This design was run with a modified .lib file in place of the original IHP SG13G2 PDK's. Gate delays, capacitances and power were changed (see the excerpt below), so these are not the results of the original IHP SG13G2. The PDK's .lef, .gds and wire RC files are unchanged.

File: config.mk
export PLATFORM = ihp-sg13g2
export DESIGN_NAME = fu_muldiv_sequencer
export DESIGN_NICKNAME = d
export VERILOG_FILES = /design/src/rtl/fu_muldiv_sequencer.sv
export SDC_FILE = /design/constraint.sdc
export NUM_CORES = 1
export LEC_CHECK = 0
export ABC_CLOCK_PERIOD_IN_PS = 3850
export BUFFER_PORTS_ARGS = -buffer_cell sg13g2_buf_2
export CAP_MARGIN = 20
export CELL_PAD_IN_SITES_DETAIL_PLACEMENT = 1
export CELL_PAD_IN_SITES_GLOBAL_PLACEMENT = 1
export CORE_UTILIZATION = 25
export DETAILED_ROUTE_END_ITERATION = 10
export LIB_FILES = /design/modified/sg13g2_stdcell_typ_1p20V_25C.lib
export PLACE_DENSITY_LB_ADDON = 0.1
export SETUP_SLACK_MARGIN = 0.1
export SLEW_MARGIN = 40
export SYNTH_ARGS = -nofsm -noshare
export SYNTH_HDL_FRONTEND = slang
export SYNTH_SLANG_ARGS = --single-unit
File: constraint.sdc
create_clock -name clk -period 3.85 [get_ports clk]
set_input_delay 0.1925 -clock clk [delete_from_list [all_inputs] [get_ports clk]]
set_output_delay 0.1925 -clock clk [all_outputs]
set_load 0.02 [all_outputs]
File: src/rtl/fu_muldiv_sequencer.sv
// Multi-cycle unsigned 32x32 multiply / 32/32 divide engine that drives the
// combinational function unit once per bit (shift-add and restoring divide).
module fu_muldiv_sequencer #(
    parameter int         WIDTH   = 32,
    parameter logic [4:0] FS_PASS = 5'b00000,
    parameter logic [4:0] FS_ADD  = 5'b00010,
    parameter logic [4:0] FS_SUB  = 5'b00101
) (
    input  logic             clk,
    input  logic             rst_n,
    input  logic             start,
    input  logic             op,
    input  logic [WIDTH-1:0] opa,
    input  logic [WIDTH-1:0] opb,
    output logic             ready,
    output logic             busy,
    output logic             done,
    output logic [WIDTH-1:0] result_hi,
    output logic [WIDTH-1:0] result_lo,
    output logic             div_by_zero,
    output logic [WIDTH-1:0] fu_a,
    output logic [WIDTH-1:0] fu_b,
    output logic [4:0]       fu_fs,
    output logic [4:0]       fu_sh,
    input  logic [WIDTH-1:0] fu_f,
    input  logic             fu_c
);

    // state  | meaning
    // IDLE   | waiting for start, ready high
    // STEP   | one function-unit operation per operand bit
    // DONE   | results settled; done pulses once, then back to IDLE
    typedef enum logic [1:0] {S_IDLE, S_STEP, S_DONE} state_t;

    localparam int CW = $clog2(WIDTH);

    state_t           state_q;
    logic             op_q;
    logic [WIDTH-1:0] m_q, p_q, q_q;
    logic [CW-1:0]    count_q;
    logic             busy_q, done_q, dbz_q;
    logic [WIDTH-1:0] res_hi_q, res_lo_q;

    logic [WIDTH-1:0] p_d, q_d, shifted;
    logic             qbit;

    always_comb begin
        shifted = {p_q[WIDTH-2:0], q_q[WIDTH-1]};
        // A set P[31] means the shifted remainder is >= 2^32 > M, so the subtract always fits.
        qbit    = p_q[WIDTH-1] | ~fu_c;
        fu_a    = '0;
        fu_b    = '0;
        fu_fs   = FS_PASS;
        p_d     = p_q;
        q_d     = q_q;
        if (state_q == S_STEP) begin
            fu_b = m_q;
            if (op_q) begin
                fu_a  = shifted;
                fu_fs = FS_SUB;
                p_d   = qbit ? fu_f : shifted;
                q_d   = {q_q[WIDTH-2:0], qbit};
            end else begin
                fu_a  = p_q;
                fu_fs = q_q[0] ? FS_ADD : FS_PASS;
                p_d   = {fu_c, fu_f[WIDTH-1:1]};
                q_d   = {fu_f[0], q_q[WIDTH-1:1]};
            end
        end
    end

    always_ff @(posedge clk or negedge rst_n) begin
        if (!rst_n) begin
            state_q  <= S_IDLE;
            op_q     <= 1'b0;
            m_q      <= '0;
            p_q      <= '0;
            q_q      <= '0;
            count_q  <= '0;
            busy_q   <= 1'b0;
            done_q   <= 1'b0;
            dbz_q    <= 1'b0;
            res_hi_q <= '0;
            res_lo_q <= '0;
        end else begin
            case (state_q)
                S_IDLE: begin
                    if (start) begin
                        op_q    <= op;
                        m_q     <= opb;
                        count_q <= '0;
                        busy_q  <= 1'b1;
                        p_q     <= '0;
                        q_q     <= opa;
                        if (op && (opb == '0)) begin
                            res_lo_q <= '1;
                            res_hi_q <= opa;
                            dbz_q    <= 1'b1;
                            state_q  <= S_DONE;
                        end else begin
                            state_q  <= S_STEP;
                        end
                    end
                end
                S_STEP: begin
                    p_q     <= p_d;
                    q_q     <= q_d;
                    count_q <= count_q + 1'b1;
                    if (count_q == CW'(WIDTH - 1)) begin
                        res_hi_q <= p_d;
                        res_lo_q <= q_d;
                        dbz_q    <= 1'b0;
                        state_q  <= S_DONE;
                    end
                end
                S_DONE: begin
                    // First DONE cycle raises done; the second retires to IDLE.
                    if (!done_q) begin
                        done_q <= 1'b1;
                    end else begin
                        done_q  <= 1'b0;
                        busy_q  <= 1'b0;
                        state_q <= S_IDLE;
                    end
                end
                default: state_q <= S_IDLE;
            endcase
        end
    end

    assign ready       = (state_q == S_IDLE);
    assign busy        = busy_q;
    assign done        = done_q;
    assign div_by_zero = dbz_q;
    assign result_hi   = res_hi_q;
    assign result_lo   = res_lo_q;
    assign fu_sh       = 5'd0;

endmodule

File: ihp-sg13g2_excerpts/config.mk
# Some lines of ihp-sg13g2/config.mk
# The design's config.mk overrides what is set with ?=.
export DONT_USE_CELLS += \
sg13g2_lgcp_1 \
sg13g2_sighold \
sg13g2_slgcp_1 \
sg13g2_dfrbp_2
export IO_PLACER_V ?= Metal2
export IO_PLACER_H ?= Metal3
export MIN_ROUTING_LAYER    ?= Metal2
export MAX_ROUTING_LAYER    ?= Metal5
File: ihp-sg13g2_excerpts/tech.lef
# Some lines of ihp-sg13g2/lef/sg13g2_tech.lef
LAYER Metal2
  TYPE ROUTING ;
  DIRECTION VERTICAL ;
  PITCH 0.48 ;
  WIDTH 0.20 ;
END Metal2
LAYER Metal3
  TYPE ROUTING ;
  DIRECTION HORIZONTAL ;
  PITCH 0.42 ;
  WIDTH 0.20 ;
END Metal3
LAYER Metal4
  TYPE ROUTING ;
  DIRECTION VERTICAL ;
  PITCH 0.48 ;
  WIDTH 0.20 ;
END Metal4
LAYER Metal5
  TYPE ROUTING ;
  DIRECTION HORIZONTAL ;
  PITCH 0.42 ;
  WIDTH 0.20 ;
END Metal5
# Some lines of ihp-sg13g2/lef/sg13g2_stdcell.lef
SITE CoreSite
  CLASS CORE ;
  SIZE 0.48 BY 3.78 ;
END CoreSite
File: ihp-sg13g2_excerpts/setRC.tcl
# Some lines of ihp-sg13g2/setRC.tcl
# Resistance in kohm and capacitance in pF, per um of wire. Final timing uses extracted values instead.
set_layer_rc -layer Metal2 -resistance 2.53519E-03 -capacitance 1.69121E-04
set_layer_rc -layer Metal3 -resistance 1.54329E-03 -capacitance 1.82832E-04
set_layer_rc -layer Metal4 -resistance 6.31424E-04 -capacitance 1.66454E-04
set_layer_rc -layer Metal5 -resistance 6.84051E-04 -capacitance 8.57431E-05
set_wire_rc -signal -resistance 2.07259E-03 -capacitance 1.73072E-04
set_wire_rc -clock -resistance 2.48603E-03 -capacitance 1.44812E-04
File: ihp-sg13g2_excerpts/modified/cells.lib
/* Modified .lib (not the original IHP SG13G2 values) */
/* Excerpt of the modified library that the flow read. Cells: for some kinds of gate, the type with
   the most total area after synthesis of the first run. It also covers part of the worst setup path
   after synthesis of the first run. Delay tables are given for some arcs of that path, cut to the
   rows and columns near its slews and loads. Of an arc's conditions, only those that set its delay
   on the path are kept. The other tables are samples, cut to their first index points. Everything
   else is left out. */
/* /design/modified/sg13g2_stdcell_typ_1p20V_25C.lib (modified) */
library (sg13g2_stdcell_typ_1p20V_25C) {
  delay_model : table_lookup;
  capacitive_load_unit (1,pf);
  leakage_power_unit : "1pW";
  time_unit : "1ns";
  voltage_unit : "1V";
  input_threshold_pct_fall : 50;
  input_threshold_pct_rise : 50;
  nom_voltage : 1.2;
  output_threshold_pct_fall : 50;
  output_threshold_pct_rise : 50;
  slew_lower_threshold_pct_fall : 20;
  slew_lower_threshold_pct_rise : 20;
  slew_upper_threshold_pct_fall : 80;
  slew_upper_threshold_pct_rise : 80;
  power_lut_template (POWER_7x7ds1) {
    variable_1 : input_transition_time;
    variable_2 : total_output_net_capacitance;
  }
  lu_table_template (TIMING_DELAY_7x7ds1) {
    variable_1 : input_net_transition;
    variable_2 : total_output_net_capacitance;
  }
  power_lut_template (passive_POWER_7x1ds1) {
    variable_1 : input_transition_time;
  }
  cell (sg13g2_a22oi_1) {
    area : 10.8486;
    cell_leakage_power : 163.861;
    pin (Y) {
      direction : "output";
      function : "!((A1*A2)+(B1*B2))";
      max_capacitance : 0.3;
      timing () {
        related_pin : "A1";
        timing_sense : negative_unate;
        timing_type : combinational;
        cell_rise (TIMING_DELAY_7x7ds1) {
          index_1 ("0.0186, 0.0966, 0.174");
          index_2 ("0.001, 0.0234, 0.039");
          values ( \
            "0.0432602, 0.14844, 0.220593", \
            "0.0656224, 0.175085, 0.247536", \
            "0.0789204, 0.197263, 0.270362" \
          );
        }
      }
    }
    pin (A1) {
      direction : "input";
      capacitance : 0.00363122;
    }
    pin (A2) {
      direction : "input";
      capacitance : 0.00362196;
    }
    pin (B1) {
      direction : "input";
      capacitance : 0.00355431;
    }
    pin (B2) {
      direction : "input";
      capacitance : 0.00352801;
    }
  }
  cell (sg13g2_and2_1) {
    area : 9.072;
    cell_leakage_power : 222.928;
    pin (X) {
      direction : "output";
      function : "(A*B)";
      max_capacitance : 0.3;
      timing () {
        related_pin : "A";
        timing_sense : positive_unate;
        timing_type : combinational;
        cell_rise (TIMING_DELAY_7x7ds1) {
          index_1 ("0.0186, 0.0966");
          index_2 ("0.001, 0.0234");
          values ( \
            "0.0656345, 0.133731", \
            "0.0975023, 0.166563" \
          );
        }
      }
    }
    pin (A) {
      direction : "input";
      capacitance : 0.00315277;
    }
    pin (B) {
      direction : "input";
      capacitance : 0.00314479;
    }
  }
  cell (sg13g2_buf_1) {
    area : 7.2576;
    cell_leakage_power : 146.722;
    pin (X) {
      direction : "output";
      function : "A";
      max_capacitance : 0.3;
    }
    pin (A) {
      direction : "input";
      capacitance : 0.00262553;
    }
  }
  cell (sg13g2_buf_2) {
    area : 9.072;
    pin (X) {
      direction : "output";
      function : "A";
      max_capacitance : 0.6;
      timing () {
        related_pin : "A";
        timing_sense : positive_unate;
        timing_type : combinational;
        cell_rise (TIMING_DELAY_7x7ds1) {
          index_1 ("0.0186, 0.0966, 0.174");
          index_2 ("0.001, 0.0468");
          values ( \
            "0.0448546, 0.100962", \
            "0.0748067, 0.131778", \
            "0.0941864, 0.152343" \
          );
        }
      }
    }
    pin (A) {
      direction : "input";
      capacitance : 0.00303834;
    }
  }
  cell (sg13g2_buf_4) {
    area : 14.5152;
    pin (X) {
      direction : "output";
      function : "A";
      max_capacitance : 1.2;
      timing () {
        related_pin : "A";
        timing_sense : positive_unate;
        timing_type : combinational;
        cell_rise (TIMING_DELAY_7x7ds1) {
          index_1 ("0.0186, 0.0966");
          index_2 ("0.001, 0.0936, 0.156");
          values ( \
            "0.0566902, 0.117178, 0.152395", \
            "0.0900496, 0.151483, 0.186518" \
          );
        }
      }
    }
    pin (A) {
      direction : "input";
      capacitance : 0.00429449;
    }
  }
  cell (sg13g2_dfrbpq_1) {
    area : 48.9888;
    cell_leakage_power : 393.097;
    pin (Q) {
      direction : "output";
      function : "IQ";
      max_capacitance : 0.3;
      timing () {
        related_pin : "CLK";
        timing_sense : non_unate;
        timing_type : rising_edge;
        cell_rise (TIMING_DELAY_7x7ds1) {
          index_1 ("0.0186, 0.0966, 0.174");
          index_2 ("0.001, 0.0234");
          values ( \
            "0.165691, 0.234849", \
            "0.205516, 0.275284", \
            "0.232725, 0.302365" \
          );
        }
      }
    }
    pin (CLK) {
      direction : "input";
      capacitance : 0.0026312;
      internal_power () {
        rise_power (passive_POWER_7x1ds1) {
          index_1 ("0.0186, 0.0966");
          values ( \
            "0.0086165, 0.00831519" \
          );
        }
      }
    }
    pin (D) {
      direction : "input";
      capacitance : 0.00134864;
    }
    pin (RESET_B) {
      direction : "input";
      capacitance : 0.00483233;
    }
    ff (IQ,IQN) {
      clear : "RESET_B'";
      clocked_on : "CLK";
      next_state : "D";
    }
  }
  cell (sg13g2_inv_1) {
    area : 5.4432;
    cell_leakage_power : 98.915;
    pin (Y) {
      direction : "output";
      function : "!(A)";
      max_capacitance : 0.3;
      timing () {
        related_pin : "A";
        timing_sense : negative_unate;
        timing_type : combinational;
        cell_rise (TIMING_DELAY_7x7ds1) {
          index_1 ("0.0186, 0.0966, 0.174");
          index_2 ("0.001, 0.0234, 0.039");
          values ( \
            "0.0248833, 0.102725, 0.155046", \
            "0.0481984, 0.154129, 0.208534", \
            "0.0598458, 0.194846, 0.255597" \
          );
        }
      }
    }
    pin (A) {
      direction : "input";
      capacitance : 0.00369901;
    }
  }
  cell (sg13g2_mux2_1) {
    area : 18.144;
    cell_leakage_power : 295.607;
    pin (X) {
      direction : "output";
      function : "(!S*A0)+(S*A1)";
      max_capacitance : 0.3;
      timing () {
        related_pin : "A0";
        timing_sense : positive_unate;
        timing_type : combinational;
        cell_fall (TIMING_DELAY_7x7ds1) {
          index_1 ("0.0186, 0.0966, 0.174");
          index_2 ("0.001, 0.0234, 0.039");
          values ( \
            "0.132172, 0.233398, 0.284366", \
            "0.175145, 0.277853, 0.329076", \
            "0.207701, 0.313494, 0.365121" \
          );
        }
      }
      timing () {
        related_pin : "A1";
        timing_sense : positive_unate;
        timing_type : combinational;
        cell_fall (TIMING_DELAY_7x7ds1) {
          index_1 ("0.0186, 0.0966");
          index_2 ("0.001, 0.0234");
          values ( \
            "0.131911, 0.233604", \
            "0.174998, 0.278034" \
          );
        }
      }
      timing () {
        related_pin : "S";
        timing_sense : negative_unate;
        timing_type : combinational;
        when : "(A0 * !A1)";
        cell_fall (TIMING_DELAY_7x7ds1) {
          index_1 ("0.0186, 0.0966");
          index_2 ("0.001, 0.0234");
          values ( \
            "0.188506, 0.27837", \
            "0.233909, 0.323676" \
          );
        }
      }
      internal_power () {
        related_pin : "S";
        rise_power (POWER_7x7ds1) {
          index_1 ("0.0186, 0.0966");
          index_2 ("0.001, 0.0234, 0.039");
          values ( \
            "0.00862293, 0.0089845, 0.00901063", \
            "0.00853616, 0.00887939, 0.00893487" \
          );
        }
      }
    }
    pin (A0) {
      direction : "input";
      capacitance : 0.00344788;
    }
    pin (A1) {
      direction : "input";
      capacitance : 0.00357692;
    }
    pin (S) {
      direction : "input";
      capacitance : 0.00626238;
    }
  }
  cell (sg13g2_nand2_1) {
    area : 7.2576;
    cell_leakage_power : 72.3086;
    pin (Y) {
      direction : "output";
      function : "!(A*B)";
      max_capacitance : 0.3;
      timing () {
        related_pin : "A";
        timing_sense : negative_unate;
        timing_type : combinational;
        cell_rise (TIMING_DELAY_7x7ds1) {
          index_1 ("0.0186, 0.0966");
          index_2 ("0.001, 0.0234");
          values ( \
            "0.0283975, 0.108575", \
            "0.054632, 0.161891" \
          );
        }
      }
      internal_power () {
        related_pin : "B";
        rise_power (POWER_7x7ds1) {
          index_1 ("0.0186, 0.0966, 0.174");
          index_2 ("0.001, 0.0234, 0.039");
          values ( \
            "0.00147698, 0.00158869, 0.00157", \
            "0.00136147, 0.00148561, 0.00148955", \
            "0.00144956, 0.00143892, 0.00146702" \
          );
        }
      }
    }
    pin (A) {
      direction : "input";
      capacitance : 0.00308795;
    }
    pin (B) {
      direction : "input";
      capacitance : 0.00318659;
    }
  }
  cell (sg13g2_nor2b_1) {
    area : 9.072;
    cell_leakage_power : 192.782;
    pin (Y) {
      direction : "output";
      function : "!(A+!B_N)";
      max_capacitance : 0.3;
      timing () {
        related_pin : "B_N";
        timing_sense : positive_unate;
        timing_type : combinational;
        cell_rise (TIMING_DELAY_7x7ds1) {
          index_1 ("0.0186, 0.0966, 0.174");
          index_2 ("0.001, 0.0234, 0.039");
          values ( \
            "0.0848309, 0.239775, 0.345733", \
            "0.124406, 0.279642, 0.385926", \
            "0.149847, 0.305297, 0.411542" \
          );
        }
      }
    }
    pin (A) {
      direction : "input";
      capacitance : 0.00257266;
    }
    pin (B_N) {
      direction : "input";
      capacitance : 0.00199402;
    }
  }
  cell (sg13g2_o21ai_1) {
    area : 9.072;
    cell_leakage_power : 145.636;
    pin (Y) {
      direction : "output";
      function : "!((A1+A2)*B1)";
      max_capacitance : 0.3;
      timing () {
        related_pin : "A1";
        timing_sense : negative_unate;
        timing_type : combinational;
        cell_rise (TIMING_DELAY_7x7ds1) {
          index_1 ("0.0186, 0.0966");
          index_2 ("0.001, 0.0234, 0.039");
          values ( \
            "0.0501311, 0.16772, 0.248238", \
            "0.0715112, 0.192024, 0.272754" \
          );
        }
      }
    }
    pin (A1) {
      direction : "input";
      capacitance : 0.00407958;
    }
    pin (A2) {
      direction : "input";
      capacitance : 0.00404213;
    }
    pin (B1) {
      direction : "input";
      capacitance : 0.00388365;
    }
  }
  cell (sg13g2_or2_1) {
    area : 9.072;
    cell_leakage_power : 130.98;
    pin (X) {
      direction : "output";
      function : "(A+B)";
      max_capacitance : 0.3;
      timing () {
        related_pin : "A";
        timing_sense : positive_unate;
        timing_type : combinational;
        cell_rise (TIMING_DELAY_7x7ds1) {
          index_1 ("0.0186, 0.0966, 0.174");
          index_2 ("0.001, 0.0234, 0.039");
          values ( \
            "0.0512937, 0.11133, 0.150854", \
            "0.0851127, 0.145625, 0.185198", \
            "0.106922, 0.168226, 0.207761" \
          );
        }
      }
    }
    pin (A) {
      direction : "input";
      capacitance : 0.00246875;
    }
    pin (B) {
      direction : "input";
      capacitance : 0.00229712;
    }
  }
  cell (sg13g2_tielo) {
    area : 7.2576;
    cell_leakage_power : 89.6644;
    pin (L_LO) {
      direction : "output";
      function : "0";
    }
  }
  cell (sg13g2_xnor2_1) {
    area : 14.5152;
    cell_leakage_power : 186.976;
    pin (Y) {
      direction : "output";
      function : "!(A^B)";
      max_capacitance : 0.3;
      timing () {
        related_pin : "A";
        timing_sense : non_unate;
        timing_type : combinational;
        cell_rise (TIMING_DELAY_7x7ds1) {
          index_1 ("0.0186, 0.0966, 0.174");
          index_2 ("0.001, 0.0234");
          values ( \
            "0.0462367, 0.158453", \
            "0.0696471, 0.185796", \
            "0.0841901, 0.209412" \
          );
        }
      }
    }
    pin (A) {
      direction : "input";
      capacitance : 0.00624019;
    }
    pin (B) {
      direction : "input";
      capacitance : 0.00564802;
    }
  }
}
(results with the modified .lib)
The excerpt's cells in the synthesized netlist of the first run
cells by type
  library cell      count  area of all instances (µm²)
  dfrbpq_1          171    8,377.1
  mux2_1            212    3,846.5
  nand2_1           108    783.8
  a22oi_1           64     694.3
  buf_1             57     413.7
  o21ai_1           44     399.2
  nor2b_1           33     299.4
  and2_1            32     290.3
  or2_1             31     281.2
  inv_1             41     223.2
  buf_4             8      116.1
  buf_2             7      63.5
  xnor2_1           1      14.5
  tielo             1      7.3
  other types (17)  85     1,144.9
  total             895    16,955.0

Slew, load and delay along the worst setup path after synthesis of the first run
Ideal clock, no wire load.

launch
  path type = input to register
  arrival at the input port = 0.1925 ns

arc by arc
  library cell  timing arc  edges         input transition (ns)  load (pF)  arc delay (ns)
  nor2b_1       B_N -> Y    rise -> rise  0.0000                 0.0031     0.0898
  buf_2         A -> X      rise -> rise  0.0589                 0.0324     0.0991
  buf_4         A -> X      rise -> rise  0.0614                 0.0632     0.1160
  mux2_1        S -> X      rise -> fall  0.0632                 0.0035     0.2246
  mux2_1        A1 -> X     fall -> fall  0.0509                 0.0069     0.1768
  mux2_1        A1 -> X     fall -> fall  0.0637                 0.0034     0.1678
  mux2_1        A0 -> X     fall -> fall  0.0507                 0.0014     0.1515

at the end point
  arrival = 1.2180 ns
  data required time = 3.7162 ns
  path slack = 2.4981 ns

(results with the modified .lib)
==> results of run 1 <==
[power by group]
group | total (uW) | internal, uW | switching (uW)
clock | 1820 | 1180 | 643
combinational | 3690 | 1570 | 2120
sequential | 3220 | 2800 | 423
[state kept, by name, indices dropped and copies added (netlist names)]
register / flops
state_q: 2
m_q: 32
count_q: 5
p_q: 32
op_q: 1
div_by_zero: 1
q_q: 32
busy: 1
done: 1
result_lo: 32
result_hi: 32
[cells by family (layout without fill, tap and decap cells)]
kind of cell | Yosys count | in the layout | share of synthesized area
simple gates | 232 | 232 | 0.115
mux | 219 | 219 | 0.235
flops | 171 | 171 | 0.494
compound gates | 148 | 148 | 0.0865
buf+inv | 123 | 454 | 0.0680
other cells | 1 | 7 | 0.000428
xor+xnor | 1 | 1 | 0.000856
[cell type report]
type / count / share of cell area
flip-flops and latches: 171 / 0.406
repair buffers: 353 / 0.145
clock buffers: 60 / 0.0767
tie cells: 7 / 0.00246
inverters: 41 / 0.0108
multi-input cells: 600 / 0.359
[stage by stage]
step | hold slack [ns] | area [sq um]
2_1_floorplan | 0.269 | 17000
3_3_place_gp | 0.282 | 19100
3_5_place_dp | 0.286 | 19100
4_1_cts | 0.0291 | 20600
5_1_grt | 0.0301 | 20600
6_report | 0.0706 | 20600
[critical path, cell delays in order, from the launching register on]
cell and delay [ns]:
dfrbpq_1 0.20, nor2b_1 0.40, buf_1 0.28, buf_1 0.25, mux2_1 0.29, mux2_1 0.22, mux2_1 0.19, mux2_1 0.16
[layer usage]
layer / GRT usage / share of wire
Metal2: 0.164 / 0.51
Metal5: 0 / 0
Metal4: 0 / 0.0090
Metal3: 0.123 / 0.48
[layout by cell type, fill, tap and decap left out, types with 2 or more instances in the layout]
cell type	n
nor2_1	8
buf_1	129
buf_16	16
nor4_1	5
nand4_1	2
nor4_2	2
mux2_1	212
nor2b_1	33
nand3_1	4
a22oi_1	64
a21oi_1	37
inv_1	41
or2_1	31
nor3_1	2
dfrbpq_1	171
buf_2	235
a21o_1	3
and2_1	32
buf_8	33
nand2_1	108
tielo	7
mux2_2	7
o21ai_1	44
[worst paths after layout]
path,start,slack [ns],end
min,opb[9],0.07,m_q[9]$_DFFE_PN0P_
max reg2reg,p_q[31]$_DFFE_PN0P_,1.74,result_hi[11]$_DFFE_PN0P_
max in group asynchronous,rst_n,2.79,result_lo[16]$_DFFE_PN0P_
min in group asynchronous,rst_n,0.08,m_q[13]$_DFFE_PN0P_
max,p_q[31]$_DFFE_PN0P_,1.74,result_hi[11]$_DFFE_PN0P_
min reg2reg,count_q[4]$_DFFE_PN0P_,0.30,count_q[4]$_DFFE_PN0P_
[synth_stat cells]
cell type / n
mux2_1: 212
dfrbpq_1: 171
nand2_1: 108
a22oi_1: 64
buf_1: 57
o21ai_1: 44
inv_1: 41
a21oi_1: 37
nor2b_1: 33
and2_1: 32
or2_1: 31
buf_4: 8
nor2_1: 8
buf_2: 7
mux2_2: 7
buf_16: 5
nor4_1: 5
buf_8: 4
nand3_1: 4
a21o_1: 3
nand4_1: 2
nor3_1: 2
nor4_2: 2
and3_1: 1
and4_1: 1
dlygate4sd2_1: 1
nand2b_1: 1
nand3b_1: 1
or3_2: 1
tielo: 1
xnor2_1: 1
==> metrics.md, run 1 <==
| Metric | Value |
|---|---|
| Top cells by area, synth | dfrbpq_1, mux2_1, nand2_1 |
| Nets@finish | 1324 |
| Diode count | 0 |
| Total negative setup slack | 0 ns |
| Power Dens Cells | 423 mW/mm^2 |
| Total power | 8730 uW |
| Worst rel slew slack | 0.804 |
| Metal3 routed WL | 22600 microns |
| Leakage | 4.40 uW |
| Crit path launch type | flip-flop |
| P&R area growth vs syn | 21.7% |
| Drt first-iter violations | 260 |
| Clk sinks | 171 |
| Leading area contributor after synthesis | dfrbpq_1 |
| Max Clk Rate | 0.474 GHz |
| Seq/Total Area, Yosys | 0.494 |
| IO Pins | 243 |
| Final hold vios | 0 |
| First-pass GRT wire length | 68800 microns |
| Core Box Area | 0.0669 sq mm |
| Hold-fix buffers at CTS | 0 |
| Max Cap Viol | 0 |
| Worst skew pair latency | 0.32 ns |
| Crit-path max FO | 8 |
| Htree depth | 5 |
| Num rows | 68 |
| CTS root buffer | buf_8 |
| Yosys warning count | 1 |
| CTS max path bufs | 3 |
| Syn Std Cell Area | 0.0170 sq mm |
| Initial Util | 0.254 |
| WS Path Type | flip-flop to flip-flop |
| Run status | finished, violations left |
| WL per Instance | 38.3 microns |
| Final ANT Viol Nets | 0 |
| Largest net degree at the start of global routing | 17 |
| Post-CTS Setup Repair Bufs | 0 |
| Max-fanout violation count | 1 |
| Pre-CTS setup slack | 1.60 ns |
| Cells after synthesis | 895 |
| Worst setup EP type | flip-flop |
| Die width | 295 microns |
| Hold crit path type | input pin to flip-flop |
| Final HPWL DP | 38300 microns |
| Final Max Slew Viols | 0 |
| Final WL | 47200 microns |
| Crit share post-route | 0.548 |
| Synth top area share | 0.494 |
| Metal2 wire length | 24200 microns |
| Die footprint | 0.0873 sq mm |
| Placed Instances | 1172 |
| Worst endpoint data arrival time | 2.30 ns |
| Skew final | 0.00741 ns |
| PortBufs | 235 |
| Routed vias/inst | 6.06 |
| Footprint of the multi-input gates | 0.00742 sq mm |
| Final setup vio count | 0 |
| Total CTS buffers | 49 |
| Register area | 0.00838 sq mm |
| Non-filler cells, final | 1232 |
| Vias in the first global route | 8480 |
| R2R depth | 7 |
| Cell variety after synth | 31 |
| Failing checks | fanout limit |
| Die span in y | 295 microns |
| Total number of vias | 7461 |
| Layout fillers | 4770 |
| Synthesis-stage register bit count | 171 |
| Minimum clock period | 2.11 ns |
| Overflow after GRT | 0 |
| # resized after CTS | 0 |
| Final worst setup slack | 1.74 ns |
| Routability cong. | 0.540 |
| CTS tree | built |
| Mean area per synthesized cell | 18.9 sq um |
| RSZ-0062 raised after global routing | no |
| # Taps | 0 |
| DRC | 0 |
| Worst VDD drop | 3.12 mV |
| Worst EP required | 4.04 ns |
| Routed wl Metal4 | 424 microns |
| Layout cell share with drive strength beyond 1 | 0.239 |
| Hold Crit Depth | 3 |
| Fin util | 0.309 |
| Slew @ Worst Pin | 0.493 ns |
| Gr usage total | 0.0708 |
| Initial DRT Pass Iterations | 4 |
| Clock transition at path regs | 0.02 ns |
| Initial antenna violation count | 0 |
(Power assumes the default switching activity.)
==> run 2, diff against run 1 <==
--- a/config.mk
+++ b/config.mk
@@ -5,7 +5,7 @@
 export SDC_FILE = /design/constraint.sdc
 export NUM_CORES = 1
 export LEC_CHECK = 0
-export ABC_CLOCK_PERIOD_IN_PS = 3850
+export ABC_CLOCK_PERIOD_IN_PS = 2100
 export BUFFER_PORTS_ARGS = -buffer_cell sg13g2_buf_2
 export CAP_MARGIN = 20
 export CELL_PAD_IN_SITES_DETAIL_PLACEMENT = 1
==> constraint.sdc (replaced) <==
create_clock -name clk -period 2.1 [get_ports clk]
set_input_delay 0.105 -clock clk [delete_from_list [all_inputs] [get_ports clk]]
set_output_delay 0.105 -clock clk [all_outputs]
set_load 0.02 [all_outputs]
(results with the modified .lib)
==> run 2 against run 1 <==
  * Sequential power up 84%
  * Die area stayed put
  * The run still ends with fanout limit unresolved
  * Clock power up 83%
  * Register-to-register slack got worse by 1.3 ns
  * Largest cell class unchanged
==> metrics.md, run 2 (synthesis gave the netlist of run 1 again) <==
| Metric | Value |
|---|---|
| WS Path Type | flip-flop to primary output |
| Skew final | 0.00585 ns |
| Initial DRT Pass Iterations | 4 |
| Initial Util | 0.254 |
| Drt first-iter violations | 335 |
| Worst setup EP type | primary output |
| Layout cell share with drive strength beyond 1 | 0.243 |
| Fin Hold WS | 0.0543 ns |
| Leakage | 4.35 uW |
| Initial antenna violation count | 0 |
| Reg power frac | 0.367 |
| Comb pwr share | 0.427 |
| Overflow after GRT | 0 |
| Clock transition at path regs | 0.02 ns |
| Worst rel slew slack | 0.817 |
| Final HPWL DP | 38000 microns |
| PortBufs | 235 |
| Worst skew pair latency | 0.32 ns |
| RSZ-0062 raised after global routing | no |
| First-pass GRT wire length | 69200 microns |
| Sw Pwr | 5830 uW |
| WL per Instance | 36.5 microns |
| Hold crit path type | input pin to flip-flop |
| CTS root buffer | buf_8 |
| Failing checks | fanout limit |
| IO Pins | 243 |
| Worst VDD drop | 12.5 mV |
| Nets@finish | 1378 |
| Int Power | 10300 uW |
| Crit-path max FO | 8 |
| Routability cong. | 0.551 |
| Clock share of power | 0.206 |
| Clk sinks | 171 |
| Final Max Slew Viols | 0 |
| Most common cell after layout, fill and taps aside | buf_2 |
| Most frequent CP cell | buf_1 |
| P&R area growth vs syn | 26.4% |
| Crit-path max cell delay | 0.22 ns |
| Total number of vias | 7512 |
| CTS max path bufs | 3 |
| Routed vias/inst | 5.84 |
| Largest net degree at the start of global routing | 17 |
| Fin util | 0.321 |
| Final setup vio count | 0 |
| Worst path cell trace | buf_1, nor2b_2, buf_2, buf_2, buf_1, buf_1, buf_1, and2_1, buf_2 |
| Final hold vios | 0 |
| Final WL | 46900 microns |
| Core Box Area | 0.0669 sq mm |
| # Taps | 0 |
| Worst EP required | 2.00 ns |
| Crit path launch type | flip-flop |
| Slew @ Worst Pin | 0.458 ns |
| Most frequent cells in the layout | buf_2, mux2_1, dfrbpq_1, buf_1, nand2_1 |
| Num rows | 68 |
| Die span in y | 295 microns |
| Die footprint | 0.0873 sq mm |
| Crit share post-route | 0.851 |
| Max Cap Viol | 0 |
| CTS tree | built |
| Total CTS buffers | 49 |
| Power Dens Cells | 753 mW/mm^2 |
| Vias in the first global route | 8637 |
| CP max-delay cell | dfrbpq_1 |
| Htree depth | 5 |
| Total negative setup slack | 0 ns |
| Die width | 295 microns |
| Minimum clock period | 1.79 ns |
| Max-fanout violation count | 1 |
| Gr usage total | 0.0708 |
| Diode count | 0 |
| Final ANT Viol Nets | 0 |
| DRC | 0 |
| Run status | finished, violations left |
| Sw frac | 0.361 |
| Worst endpoint data arrival time | 1.68 ns |
| Max Clk Rate | 0.559 GHz |
## run 2: critical path, delay by kind of cell (launching register included)
family                 cells  cell delay (ns)
buffers and inverters      7             0.92
AND/OR/NAND/NOR            2             0.23
flip-flops                 1             0.22
## run 2: timing repair
item,CTS,global route
endpoints found under the setup margin,0,7
hold buffers,36,0
endpoints found under the hold margin,37,0
setup buffers,0,0
gates resized for setup,0,1
## run 2: power by group through the flow
stage	logic (uW)	registers [uW]	clock network [uW]
after floorplan	4500	5990	0
after global placement	7010	6000	0
after detailed placement	7020	5970	0
after CTS	7070	5970	3400
after global routing	7640	6110	3550
final	6890	5920	3330
## run 2: path summary, 6_finish.rpt
kind / from / endpoint / slack [ns] / cells past startpoint
setup reg to reg: p_q[31]$_DFFE_PN0P_ / result_hi[5]$_DFFE_PN0P_ / 0.41 / 7
min in group asynchronous: rst_n / m_q[16]$_DFFE_PN0P_ / 0.11 / 2
hold / removal: fu_c / p_q[31]$_DFFE_PN0P_ / 0.05 / 4
setup / recovery: state_q[1]$_DFFE_PN0P_ / fu_b[26] / 0.31 / 9
max in group asynchronous: rst_n / result_hi[16]$_DFFE_PN0P_ / 1.48 / 4
hold reg to reg: count_q[3]$_DFFE_PN0P_ / count_q[3]$_DFFE_PN0P_ / 0.29 / 1
## run 2: metrics by stage
| stage | instances | worst slack (ns) | total power (uW) | instance area, sq um |
|---|---|---|---|---|
| 6_report | 1286 | 0.312 | 16100 | 21400 |
| 5_1_grt | 1286 | 0.122 | 17300 | 21400 |
| 4_1_cts | 1286 | 0.120 | 16400 | 21400 |
| 3_5_place_dp | 1190 | 0.214 | 13000 | 19300 |
| 3_3_place_gp | 1190 | 0.193 | 13000 | 19300 |
| 2_1_floorplan | 901 | 0.783 | 10500 | 17000 |
## run 2: cell type report
class,instances,area (sq um)
inverters,41,223
fillers,4708,45400
multi-input cells,600,7420
repair buffers,407,3770
flip-flops and latches,171,8380
tie cells,7,50.8
clock buffers,60,1580
## run 2: metal layers
layer	wire, microns	part of all wire	GRT usage	up-vias
Metal3	21600	0.46	0.118	51
Metal5	1	0.000021	0	-
Metal2	24600	0.52	0.169	3464
Metal1	-	-	-	3995
Metal4	731	0.016	0.000437	2
==> run 3, diff against run 2 <==
--- a/config.mk
+++ b/config.mk
@@ -14,7 +14,7 @@
 export DETAILED_ROUTE_END_ITERATION = 10
 export LIB_FILES = /design/modified/sg13g2_stdcell_typ_1p20V_25C.lib
 export PLACE_DENSITY_LB_ADDON = 0.1
-export SETUP_SLACK_MARGIN = 0.1
+export SETUP_SLACK_MARGIN = 0.5
 export SLEW_MARGIN = 40
 export SYNTH_ARGS = -nofsm -noshare
 export SYNTH_HDL_FRONTEND = slang
(results with the modified .lib)
==> run 3 against run 2 <==
  * The run still ends with fanout limit unresolved
  * Critical path depth is 2 lower
  * First-iteration DRC count is 2.4% lower
  * Worst setup slack better by 0.31 ns
  * Register-to-register slack better by 0.21 ns
  * Count of clock-buffer cells in the layout stayed put
  * Utilization is 0.20 points higher
  * Power is 0.93% higher
  * Via count hardly changed
  * Combinational power is 2% higher
  * Wire length is 0.50% higher
  * Flip-flop and latch count stayed put
==> metrics.md, run 3 (synthesis gave the netlist of run 1 again) <==
| Metric | Value |
|---|---|
| Run status | finished, violations left |
| Failing checks | fanout limit |
| Die span in y | 295 microns |
| Final hold vios | 0 |
| Most frequent cells in the layout | buf_2, mux2_1, dfrbpq_1, nand2_1, buf_1 |
| Routability cong. | 0.551 |
| Crit path launch type | flip-flop |
| Drt first-iter violations | 327 |
| IO Pins | 243 |
| Slew @ Worst Pin | 0.472 ns |
| Metal2 wire length | 25100 microns |
| Final Max Slew Viols | 0 |
| Worst setup EP type | flip-flop |
| CTS root buffer | buf_8 |
| Htree depth | 5 |
| Most common cell after layout, fill and taps aside | buf_2 |
| Final ANT Viol Nets | 0 |
| Num rows | 68 |
| Die footprint | 0.0873 sq mm |
| Worst skew pair latency | 0.32 ns |
| Power Dens Cells | 755 mW/mm^2 |
| Placed Instances | 1190 |
| Worst EP required | 2.29 ns |
| Leakage | 4.34 uW |
| Core Box Area | 0.0669 sq mm |
| # Taps | 0 |
| Largest net degree at the start of global routing | 17 |
| WS Path Type | flip-flop to flip-flop |
| P&R area growth vs syn | 27.2% |
| Max Clk Rate | 0.675 GHz |
| Final HPWL DP | 38000 microns |
| Total CTS buffers | 49 |
| Max Cap Viol | 0 |
| Final setup vio count | 0 |
| CTS max path bufs | 3 |
| Gr usage total | 0.0710 |
| Worst endpoint data arrival time | 1.67 ns |
| Initial Util | 0.254 |
| Initial antenna violation count | 0 |
| Hold crit path type | input pin to flip-flop |
| Diode count | 0 |
| Crit-path max FO | 8 |
| Initial DRT Pass Iterations | 4 |
| Routed vias/inst | 5.83 |
| WL per Instance | 36.6 microns |
| Overflow after GRT | 0 |
| PortBufs | 235 |
| Layout cell share with drive strength beyond 1 | 0.267 |
| Total number of vias | 7505 |
| Fin Hold WS | 0.0495 ns |
| Minimum clock period | 1.48 ns |
| Clock transition at path regs | 0.02 ns |
| Nets@finish | 1380 |
| Clk sinks | 171 |
| Total negative setup slack | 0 ns |
| CTS tree | built |
| Skew final | 0.00650 ns |
| Worst rel slew slack | 0.812 |
| Vias in the first global route | 8631 |
| Max-fanout violation count | 1 |
| Metal3 routed WL | 21700 microns |
| First-pass GRT wire length | 69400 microns |
| Routed wl Metal4 | 370 microns |
| RSZ-0062 raised after global routing | no |
| Non-filler cells, final | 1288 |
| DRC | 0 |
| Layout fillers | 4710 |
| Final WL | 47200 microns |
| Worst VDD drop | 12.5 mV |
| Crit share post-route | 0.706 |
| Die width | 295 microns |
-- run 3: cell types whose count changed in the layout (fill, tap and decap cells not counted), moves of 2 or more --
cell	delta
buf_1	-24
buf_2	+18
buf_4	+7
dfrbpq_1	-2
dfrbpq_2	+2
inv_1	-2
inv_2	+2
-- run 3: worst paths after layout --
path	start	endpoint	slack, ns	cells past startpoint
max in group asynchronous	rst_n	result_hi[16]$_DFFE_PN0P_	1.48	4
min reg2reg	count_q[4]$_DFFE_PN0P_	count_q[4]$_DFFE_PN0P_	0.30	2
max	p_q[31]$_DFFE_PN0P_	result_hi[5]$_DFFE_PN0P_	0.62	7
min in group asynchronous	rst_n	m_q[16]$_DFFE_PN0P_	0.11	2
min	fu_c	p_q[31]$_DFFE_PN0P_	0.05	4
max reg2reg	p_q[31]$_DFFE_PN0P_	result_hi[5]$_DFFE_PN0P_	0.62	7
-- run 3: layer usage --
| metal | vias to the layer above | share of wire | global-route usage |
|---|---|---|---|
| Metal1 | 3994 | - | - |
| Metal2 | 3461 | 0.53 | 0.170 |
| Metal3 | 48 | 0.46 | 0.119 |
| Metal4 | 2 | 0.0078 | 0.000437 |
| Metal5 | - | 0.000085 | 0 |
-- run 3: per-stage QoR --
step                total power, uW  utilization  instance area (sq um)  setup slack, ns
finish                        16300        0.322                  21600            0.618
global route                  17400        0.322                  21600            0.505
CTS                           16500        0.321                  21500            0.495
detailed placement            13000        0.288                  19300            0.214
global placement              13000        0.288                  19300            0.193
floorplan                     10500            -                  17000            0.783
-- run 3: layout make-up --
cell class / count / area [sq um] / share of cell area
flip-flops and latches: 171 / 8380 / 0.389
multi-input cells: 600 / 7430 / 0.345
tie cells: 7 / 50.8 / 0.00236
repair buffers: 409 / 3890 / 0.180
inverters: 41 / 227 / 0.0105
clock buffers: 60 / 1580 / 0.0735
-- run 3: report_power, final --
group          internal (uW)  switching [uW]
sequential              5130             798
combinational           3110            3910
clock                   2160            1170
-- run 3: what timing repair did --
action | 4_1_cts | 5_1_grt
hold buffers | 36 | 0
pin swaps | 0 | 1
setup buffers | 1 | 1
resized for setup | 20 | 21
setup endpoints to repair | 83 | 92
endpoints found under the hold margin | 37 | 0
-- run 3: critical path, cell delays in order (launching register included) --
cell and delay, ns:
dfrbpq_1 0.21, nor2b_2 0.09, buf_4 0.12, buf_4 0.12, mux2_1 0.23, mux2_1 0.23, mux2_1 0.19, mux2_1 0.16
